===== config.mk =====
export PLATFORM = ihp-sg13g2
export DESIGN_NAME = vga_spi_master
export DESIGN_NICKNAME = d
export VERILOG_FILES = /design/src/rtl/vga_spi_master.sv
export SDC_FILE = /design/constraint.sdc
export NUM_CORES = 1
export LEC_CHECK = 0
export ABC_AREA = 1
export BUFFER_PORTS_ARGS = -buffer_cell sg13g2_buf_2
export CAP_MARGIN = 10
export CORE_UTILIZATION = 35
export DETAILED_ROUTE_END_ITERATION = 6
export GPL_ROUTABILITY_DRIVEN = 0
export PLACE_DENSITY = 0.6
export SYNTH_ARGS = -nofsm -noshare
export SYNTH_HDL_FRONTEND = slang
export SYNTH_SLANG_ARGS = --single-unit

===== constraint.sdc =====
create_clock -name clk -period 1.29 [get_ports clk]
set_input_delay 0.129 -clock clk [delete_from_list [all_inputs] [get_ports clk]]
set_output_delay 0.129 -clock clk [all_outputs]
set_load 0.01 [all_outputs]

===== src/rtl/vga_spi_master.sv =====
// Mode-0 SPI initiator for the vga_clock register port.
// Byte-stream valid/ready TX side, pulse-qualified RX side, burst chip select.
module vga_spi_master #(
    parameter int DIV    = 2,
    parameter int DATA_W = 8
) (
    input  logic              clk,
    input  logic              reset,
    input  logic              tx_valid,
    input  logic [DATA_W-1:0] tx_data,
    input  logic              tx_last,
    output logic              tx_ready,
    output logic              rx_valid,
    output logic [DATA_W-1:0] rx_data,
    input  logic              abort,
    output logic              busy,
    output logic              SPI_clk,
    output logic              SPI_csb,
    output logic              SPI_copi,
    input  logic              SPI_cipo
);

    localparam int CW = $clog2(DIV + 1);
    localparam int EW = $clog2(2 * DATA_W) + 1;

    localparam logic [CW-1:0] RELOAD  = CW'(DIV - 1);
    localparam logic [CW-1:0] HOLD_LD = CW'(DIV);
    localparam logic [EW-1:0] LAST_E  = EW'(2 * DATA_W - 1);

    localparam logic [2:0] IDLE  = 3'd0;
    localparam logic [2:0] SETUP = 3'd1;
    localparam logic [2:0] SHIFT = 3'd2;
    localparam logic [2:0] NEXT  = 3'd3;
    localparam logic [2:0] HOLD  = 3'd4;
    localparam logic [2:0] GAP   = 3'd5;

    logic [2:0]        state;
    logic [CW-1:0]     cnt;
    logic [EW-1:0]     edge_cnt;
    logic [DATA_W-1:0] tx_sr;
    logic [DATA_W-1:0] rx_sr;
    logic              last_q;
    logic              accept;

    assign accept = tx_valid && tx_ready;

    // Transfer sequencer: all SPI pins and user-side flags are registered here.
    // HOLD is loaded with DIV (not DIV-1) because the final falling-edge
    // cycle itself is spent in HOLD before the DIV cycles of select hold.
    always_ff @(posedge clk) begin
        rx_valid <= 1'b0;
        if (reset) begin
            state    <= IDLE;
            cnt      <= '0;
            edge_cnt <= '0;
            tx_sr    <= '0;
            rx_sr    <= '0;
            last_q   <= 1'b0;
            tx_ready <= 1'b0;
            rx_data  <= '0;
            busy     <= 1'b0;
            SPI_clk  <= 1'b0;
            SPI_csb  <= 1'b1;
            SPI_copi <= 1'b0;
        end else if (state != IDLE && abort) begin
            state    <= GAP;
            cnt      <= RELOAD;
            tx_ready <= 1'b0;
            busy     <= 1'b1;
            SPI_clk  <= 1'b0;
            SPI_csb  <= 1'b1;
            SPI_copi <= 1'b0;
        end else begin
            case (state)
                IDLE, NEXT: begin
                    tx_ready <= 1'b1;
                    SPI_clk  <= 1'b0;
                    SPI_csb  <= (state == IDLE);
                    busy     <= (state != IDLE);
                    if (accept) begin
                        tx_sr    <= tx_data;
                        last_q   <= tx_last;
                        SPI_copi <= tx_data[DATA_W-1];
                        SPI_csb  <= 1'b0;
                        tx_ready <= 1'b0;
                        busy     <= 1'b1;
                        cnt      <= RELOAD;
                        state    <= SETUP;
                    end
                end
                SETUP: begin
                    if (cnt == '0) begin
                        SPI_clk  <= 1'b1;
                        rx_sr    <= {rx_sr[DATA_W-2:0], SPI_cipo};
                        edge_cnt <= EW'(1);
                        cnt      <= RELOAD;
                        state    <= SHIFT;
                    end else begin
                        cnt <= cnt - 1'b1;
                    end
                end
                SHIFT: begin
                    if (cnt == '0) begin
                        cnt      <= RELOAD;
                        SPI_clk  <= ~SPI_clk;
                        edge_cnt <= edge_cnt + 1'b1;
                        if (!SPI_clk) begin
                            rx_sr <= {rx_sr[DATA_W-2:0], SPI_cipo};
                        end else if (edge_cnt == LAST_E) begin
                            rx_valid <= 1'b1;
                            rx_data  <= rx_sr;
                            if (last_q) begin
                                cnt   <= HOLD_LD;
                                state <= HOLD;
                            end else begin
                                tx_ready <= 1'b1;
                                state    <= NEXT;
                            end
                        end else begin
                            SPI_copi <= tx_sr[DATA_W-2];
                            tx_sr    <= tx_sr << 1;
                        end
                    end else begin
                        cnt <= cnt - 1'b1;
                    end
                end
                HOLD: begin
                    if (cnt == '0) begin
                        SPI_csb <= 1'b1;
                        cnt     <= RELOAD;
                        state   <= GAP;
                    end else begin
                        cnt <= cnt - 1'b1;
                    end
                end
                GAP: begin
                    if (cnt == '0) begin
                        tx_ready <= 1'b1;
                        busy     <= 1'b0;
                        state    <= IDLE;
                    end else begin
                        cnt <= cnt - 1'b1;
                    end
                end
                default: begin
                    state <= IDLE;
                end
            endcase
        end
    end

endmodule


======== After elaboration in Yosys (flattened, before gate mapping) ========
Index checks and enable logic that the tools add are counted.
word-level totals
  output and inout port bits .............. 14
  input port bits ......................... 14
  register bits ........................... 40
  logic and storage cells ................. 129
cells by class
  $add $sub $neg .......................... 2
  mux-type cells .......................... 52
  bitwise operators ....................... 4
  eq/ne operators ......................... 25
  reductions and logical operators ........ 31
operators with widths
  kind                                                                   count
  7-bit two-way mux                                                      4
  3-bit two-way mux                                                      9
  8-bit two-way mux                                                      3
  3-bit inequality test, second input constant                           8
  2-bit inequality test, second input constant                           11
  1-bit two-way mux                                                      17
  8-bit one-hot mux with 2 select lines                                  1
  3-bit one-hot mux with 5 select lines                                  1
  5-bit AND reduction                                                    3
  2-bit two-way mux                                                      7
  7-bit one-hot mux with 2 select lines                                  1
  7-bit AND reduction                                                    2
  3-bit AND reduction                                                    4
  6-bit AND reduction                                                    2
  3-bit nonzero test                                                     4
  5-bit two-way mux                                                      2
  5-bit one-hot mux with 2 select lines                                  1
  2-bit one-hot mux with 4 select lines                                  1
  3-bit by 2-bit equality test with 1-bit output, second input constant  2
  3-bit equality test, second input constant                             2
  1-bit one-hot mux with 2 select lines                                  3
  1-bit one-hot mux with 3 select lines                                  2
  2-bit nonzero test                                                     3
  2-bit OR reduction                                                     3
  other kinds (13)                                                       18

======== Depth between registers and ports, before layout ========
Gate-level depths: netlist (run 1).
  depth after elaboration ................. 6
  depth in mapped cells ................... 11
  depth with buffers taken out ............ 10

======== Worst setup path before layout (run 1) ========
OpenSTA, ideal clock, no wires.
  kind .................................... register to register
  start ................................... register state[0]
  end ..................................... register rx_sr[4]
  clock period less this slack ............ 1.113 ns
  setup slack ............................. 0.177 ns
  data required time ...................... 1.168 ns
  setup time .............................. 0.122 ns
  cell stages (with the launch flop) ...... 10
  buffers on the path ..................... 3
  arrival time ............................ 0.991 ns
  cells stage by stage .................... dfrbpq_1 > buf_16 > nor3_2 > buf_8 > nor2_2 > nor2_2 > nand2_2 > buf_8 > o21ai_1 > a21oi_1
between the ends
  word-level cells in the longest chain between the ends .. 4
  elaborated cells on any way between the ends .. 11
  those cells by class .................... 5 x eq/ne; 1 x mux; 1 x bitwise; 4 x reduce/logical
ends and longest elaborated chain
  what                                                         line  source
  start: declaration                                           37    logic [2:0] state;
  start signal: assignment                                     53    state <= IDLE;
  start signal: assignment                                     66    state <= GAP;
  start signal: assignment                                     88    state <= SETUP;
  branches (longest 4 deep; another with 5-bit AND reduction)  -
  end signal: assignment                                       94    rx_sr <= {rx_sr[DATA_W-2:0], SPI_cipo};
  end signal: assignment                                       108   rx_sr <= {rx_sr[DATA_W-2:0], SPI_cipo};
  end: declaration                                             41    logic [DATA_W-1:0] rx_sr;
Several ways; the timed one is not identified.
A chain may end at the register's enable or synchronous reset.

======== Worst setup path in the final report (run 1) ========
  start ................................... register state[0]
  end ..................................... register state[2]
between the ends
  word-level cells in the longest chain between the ends .. 4
  elaborated cells on any way between the ends .. 19
  those cells by class .................... 12 x eq/ne; 2 x mux; 5 x reduce/logical
ends and longest elaborated chain
  what                                                                                             line    source
  3-bit by 2-bit equality test with 1-bit output, or another cell as far along                     74      case (state)
  2-bit OR reduction or 1-bit logical AND (tied branches)                                          74, 65
  3-bit inequality test (no source line) or 3-bit one-hot mux with 5 select lines (tied branches)  -
  7-bit AND reduction (no source line) or 3-bit two-way mux (tied branches)                        -
Parallel ways exist; a longest one is shown, timed or not.

==> reports/results.ini, run 1 <==
[yosys]
yosys.area_share.simple=0.2224
syn_area_mm2=0.004023
yosys.area.top_type=dfrbpq_1
avgSynthCellArea_um2=14.52
synth-xor-area-share=0
synth_common_cells=inv_1 (43), dfrbpq_1 (40), a21oi_1 (39)
synth.area.top_cells=dfrbpq_1 (49%), a21oi_1 (8.8%), o21ai_1 (7.0%)
synth.most_common_cell=inv_1
synth_compound_area_frac=0.1795
yosysSeqAreaShare=0.4871
synth_seq_cells=40
netlist.area_leader.share=0.4871
muxShareOfSynthArea=0
ys_types=29
yosys_warnings=1
synth_top_flop_cell=dfrbpq_1
synth_comb_area_leader=simple AND/OR/NAND/NOR gates
synth_cells=277

[sta]
finClkSkew_ns=0.008921
slew_viol_final=0
setup_tns_ns=0
min_period_over_period=0.9207
worst_slack_ns=0.1023
finalSetupViolCount=0
relSlewSlack=0.9160
clock.fmax_ghz=0.8420
worst_pin_slew_ns=0.2106
finalHoldViolCount=0
rsz0062_at_grt=true
drv_fanout=0
period_needed_ns=1.188

[worst_hold_path]
hold_start=tx_data[7]
hold_class=in2reg

[drt]
viasPerCell=5.064
num_vias=1894
drc_errors=0
drtPass1Iterations=4
routedWlPerCell_um=17.93
antenna_left=0
drt-initial-drc-count=121
wl_mm=6.705

[global_route]
grt_use_metal3=0.08156
grt_overflow=0
grt_max_degree=9
grt_use_metal2=0.1188
grt_pass1_wl_mm=11.09
grt_use_metal4=0
grt_pass1_vias=1943
antenna_found_initial=0
grt_busiest_layer=Metal2
gr-usage-all-layers=0.04911

[critical_path]
path_class=reg2reg
crit_required_ns=1.40
reg2reg_depth=8
crit_path_end_kind=flop
r2r-end=state[2]$_SDFFE_PP0P_
cp_max_fo=6
worst_ep_arrival_time_ns=1.30
critical_path.startpoint=state[0]$_SDFFE_PP0P_
rr_startpoint=state[0]$_SDFFE_PP0P_
endpoint=state[2]$_SDFFE_PP0P_
regToRegSetupSlack_ns=0.10
start_kind=flop

[clock_network]
cts_buffers=9
htree_levels=3
cts.hold.buffers_added=0
cts.sinks=40
clk_pin_slew_ns=0.04
clock_path_buffers=2
clk_latency_ns=0.23
cts_root_buffer=buf_4
cts_tree=built

[cells_and_area]
syn_to_final_growth_pct=19.44
stdcell_area_mm2=0.004805
instances_no_fill=374
diodes=0
fin_nets=390
drive_gt1_frac=0.2086

[die]
chipWidth_um=142.2
dieArea_mm2=0.02022
ios=28
coreArea_mm2=0.01088
start_util=0.3699
rows=27
taps=0
die_h_um=142.2

[pwr]
p_sw_frac=0.2975
p_per_area_mw_per_mm2=867.7
power_frac_clock=0.128
comb_power_share=0.330
p_total_uw=4169
p_switching_uw=1240
p_leak_uw=0.3937
ir_worst_vdd_uv=9541
share_seq_of_total_power=0.542
intPower_uw=2928

[placed_design]
place_area_mm2=0.004594
dp_slack_ns=0.01657
placedCellCount=359
place_hpwl_mm=5.215
numPortBuffers=27

[job]
drv_cap=0

[run_status]
status=finished, final reports clean

==> registers in the layout, indices dropped and copies added, names as in the netlist, 2 cells and up <==
signal    flops
state         3
cnt           2
edge_cnt      5
rx_data       8
tx_sr         7
rx_sr         8
==> worst max-delay path, cell delays in order (launching register included) <==
cell,delay (ns)
dfrbpq_1,0.23
nor3_2,0.22
o21ai_1,0.14
nor2b_2,0.13
nand3_1,0.05
buf_4,0.10
nand2_1,0.07
nor2_1,0.08
nor3_2,0.04
==> cells by family (layout without fill, tap and decap cells) <==
| family | count (synthesis) | in the layout |
|---|---|---|
| AOI/OAI and AO/OA | 76 | 76 |
| buffers and inverters | 57 | 115 |
| DFF | 40 | 40 |
| other | 1 | 40 |
| and+or+nand+nor | 103 | 103 |
==> power groups by stage <==
stage,registers (µW),clock network [µW],logic (µW)
after global routing,2290,622,1560
after floorplan,2270,0,991
final,2260,535,1380
after detailed placement,2280,0,1310
after CTS,2260,561,1330
after global placement,2270,0,1310
==> metrics by stage <==
| step | utilization | hold WS [ns] |
|---|---|---|
| detailed placement | 0.4224 | 0.2785 |
| finish | 0.4418 | 0.1117 |
| global route | 0.4418 | 0.09397 |
| CTS | 0.4364 | 0.1022 |
| global placement | 0.4224 | 0.2743 |
| floorplan | - | 0.2644 |
==> layout by cell type (no fill, tap or decap), drive strengths merged <==
cell type,instances
or2,2
nand4,1
nor4,1
nand2,41
inv,48
nand3,5
a21oi,45
nor2b,4
nor2,32
and3,1
buf,67
nand3b,1
nand2b,3
o21ai,31
dfrbpq,40
tiehi,40
nor3,12
==> layer usage <==
layer / wire length, µm / share of wire
Metal2: 3579 / 0.53
Metal3: 2992 / 0.45
Metal4: 132 / 0.020
Metal5: 0 / 0
==> final cells by class <==
class | instances | area, µm²
Sequential cell | 40 | 1961
Inverter | 48 | 281.2
Timing Repair Buffer | 58 | 517.1
Multi-Input combinational cell | 179 | 1624
Clock buffer | 9 | 130.6
Fill cell | 699 | 6071
Tie cell | 40 | 290.3
==> worst min-delay path by stage <==
stage | end | slack (ns) | depth (start not counted)
detailed placement | rx_data[7]$_SDFFE_PP0P_ | 0.28 | 2
global route | SPI_copi$_SDFFE_PP0P_ | 0.09 | 3
finish | SPI_copi$_SDFFE_PP0P_ | 0.11 | 3
CTS | SPI_copi$_SDFFE_PP0P_ | 0.10 | 3
global placement | rx_data[7]$_SDFFE_PP0P_ | 0.27 | 2
floorplan | edge_cnt[3]$_SDFFE_PP0P_ | 0.26 | 2
==> repair_timing <==
action,CTS,global route
resized for setup,0,9
setup endpoints to repair,1,19
setup buffers,3,3
pin swaps,1,3
Power figures use the tool's default switching activity.
==> run 2, diff against run 1 <==
--- a/config.mk
+++ b/config.mk
@@ -5,13 +5,13 @@
 export SDC_FILE = /design/constraint.sdc
 export NUM_CORES = 1
 export LEC_CHECK = 0
-export ABC_AREA = 1
 export BUFFER_PORTS_ARGS = -buffer_cell sg13g2_buf_2
 export CAP_MARGIN = 10
-export CORE_UTILIZATION = 35
+export CORE_UTILIZATION = 42
+export CTS_CLUSTER_DIAMETER = 120
 export DETAILED_ROUTE_END_ITERATION = 6
 export GPL_ROUTABILITY_DRIVEN = 0
-export PLACE_DENSITY = 0.6
+export PLACE_DENSITY = 0.69
 export SYNTH_ARGS = -nofsm -noshare
 export SYNTH_HDL_FRONTEND = slang
 export SYNTH_SLANG_ARGS = --single-unit
==> run 2 against run 1 <==
Worst hold slack worse by 0.035 ns. Critical path type unchanged. Global-route usage grew 1.2 points. Largest power group unchanged. Maximum frequency decreased by 1.4%.
==> reports/results.ini, run 2 <==
[sta]
finalSetupViolCount=0
rsz0062_at_grt=false
setup_tns_ns=0
finalHoldViolCount=0
min_period_over_period=0.9333
relSlewSlack=0.9069
period_needed_ns=1.204
finalHoldWorstSlack_ns=0.07667
finClkSkew_ns=0.007473
worst_slack_ns=0.08602
drv_fanout=0
clock.fmax_ghz=0.8306
worst_pin_slew_ns=0.2335
slew_viol_final=0

[clock_network]
cts_tree=built
clock_path_buffers=2
cts_root_buffer=buf_4
cts.hold.buffers_added=0
clk_latency_ns=0.23
cts.sinks=40
cts_resized=0
clk_pin_slew_ns=0.04
cts_setup_buffers=0
cts_buffers=9
htree_levels=3

[yosys]
netlist.area_leader.share=0.4804
synth_cells=265
yosys_warnings=1
synth_top_flop_cell=dfrbpq_1
synth_common_cells=nand2_1 (44), dfrbpq_1 (40), a21oi_1 (35)
ys_types=31
yosysSeqAreaShare=0.4804
yosys.area.top_type=dfrbpq_1
synth.most_common_cell=nand2_1
synth_seq_cells=40
synth.area.top_cells=dfrbpq_1 (48%), nand2_1 (7.8%), a21oi_1 (7.8%)
syn_area_mm2=0.004079
avgSynthCellArea_um2=15.39

[global_route]
antenna_found_initial=0
grt_overflow=0
grt_max_degree=9
grt_pass1_wl_mm=12.05
gr-usage-all-layers=0.06070
grt_pass1_vias=2056

[critical_path]
worst_ep_arrival_time_ns=1.31
cp_num_buf_inv=1
cp_max_fo=5
cp_cell_sequence=nand4_1, or4_1, a221oi_1, buf_1, and2_1, nor3_2
critPathTopFamily=simple AND/OR/NAND/NOR gates
crit_slowest_cell=a221oi_1
path_class=reg2reg
crit_required_ns=1.40
start_kind=flop
critPathMaxStageDelay_ns=0.25
crit_path_end_kind=flop

[die]
die_h_um=133.5
taps=0
chipWidth_um=133.5
rows=25
ios=28
start_util=0.4408
dieArea_mm2=0.01783
coreArea_mm2=0.009253

[run_status]
status=finished, final reports clean

[cells_and_area]
stdcell_area_mm2=0.004843
top_regs=rx_data (8), rx_sr (8), tx_sr (7)
fill_cells=538
diodes=0
fin_nets=374
syn_to_final_growth_pct=18.73
layout_common_cells=nand2_1 (44), dfrbpq_1 (40), tiehi (40)
layout_commonest_cell=nand2_1
drive_gt1_frac=0.1369

[drt]
drt-metal2-wl_mm=4.022
antenna_left=0
num_vias=2024
viasPerCell=5.654
routedWlPerCell_um=20.85
drc_errors=0
wl_metal4_um=272
drtPass1Iterations=4
wl_mm=7.463
drt-initial-drc-count=181
metal3_wirelength_mm=3.168

[placed_design]
numPortBuffers=27
place_area_mm2=0.004696
place_hpwl_mm=5.776
dp_slack_ns=0.06342

[job]
drv_cap=0

[pwr]
p_leak_uw=0.2933
p_per_area_mw_per_mm2=840.2
ir_worst_vdd_uv=7687

[worst_hold_path]
hold_class=in2reg

run 2: cell types whose count changed in the layout (fill, tap and decap cells not counted), sizes merged, moves of 5 or more:
cell    delta
a21o       +5
a21oi      -8
a22oi      +5
and2       +6
inv       -40
mux2       +9
nand2b     +5
nor2      -18
nor3       +9
o21ai     -10
run 2: cells by family after synthesis:
family	count (synthesis)	synth area share
AND/OR/NAND/NOR	117	0.2469
AO/OA/AOI/OAI	72	0.1748
flip-flops	40	0.4804
buffers and inverters	25	0.05249
multiplexers	9	0.04004
XOR/XNOR	1	0.003559
other	1	0.001779
run 2: per-layer routing:
layer / part of all wire / up-vias / GRT usage
Metal5: 0 / - / 0
Metal4: 0.036 / 0 / 0.0002636
Metal3: 0.42 / 46 / 0.09423
Metal2: 0.54 / 879 / 0.1555
Metal1: - / 1099 / -
run 2: metrics by stage:
stage,total power (µW),std cells,utilization
floorplan,3157,304,-
global placement,3523,349,0.5075
detailed placement,3530,349,0.5075
CTS,4068,358,0.5216
global route,4327,358,0.5233
finish,4069,358,0.5233
run 2: area by class of cell:
| cell class | instances | area [µm²] | share of cell area |
|---|---|---|---|
| Tie cell | 40 | 290.3 | 0.05995 |
| Sequential cell | 40 | 1960 | 0.4046 |
| Timing Repair Buffer | 62 | 506.2 | 0.1045 |
| Inverter | 8 | 43.55 | 0.008992 |
| Clock buffer | 9 | 130.6 | 0.02698 |
| Multi-Input combinational cell | 199 | 1912 | 0.3949 |
run 2: path summary, 6_finish.rpt:
kind / endpoint / cells after the start / slack (ns) / start
setup / recovery: state[0]$_SDFFE_PP0P_ / 6 / 0.09 / edge_cnt[2]$_SDFFE_PP0P_
hold / removal: rx_sr[0]$_SDFFE_PP0P_ / 3 / 0.08 / SPI_cipo
setup reg to reg: state[0]$_SDFFE_PP0P_ / 6 / 0.09 / edge_cnt[2]$_SDFFE_PP0P_
hold reg to reg: tx_sr[6]$_SDFFE_PP0P_ / 2 / 0.29 / tx_sr[6]$_SDFFE_PP0P_
run 2: report_power, final:
part           total (µW)  switching, µW  internal, µW
sequential           2030           87.9          1940
combinational        1510            901           611
clock                 530            274           256
run 2: tightest hold or removal path, stage by stage:
cell and delay, ns:
buf_2 0.06, nand2_1 0.03, a21oi_1 0.05
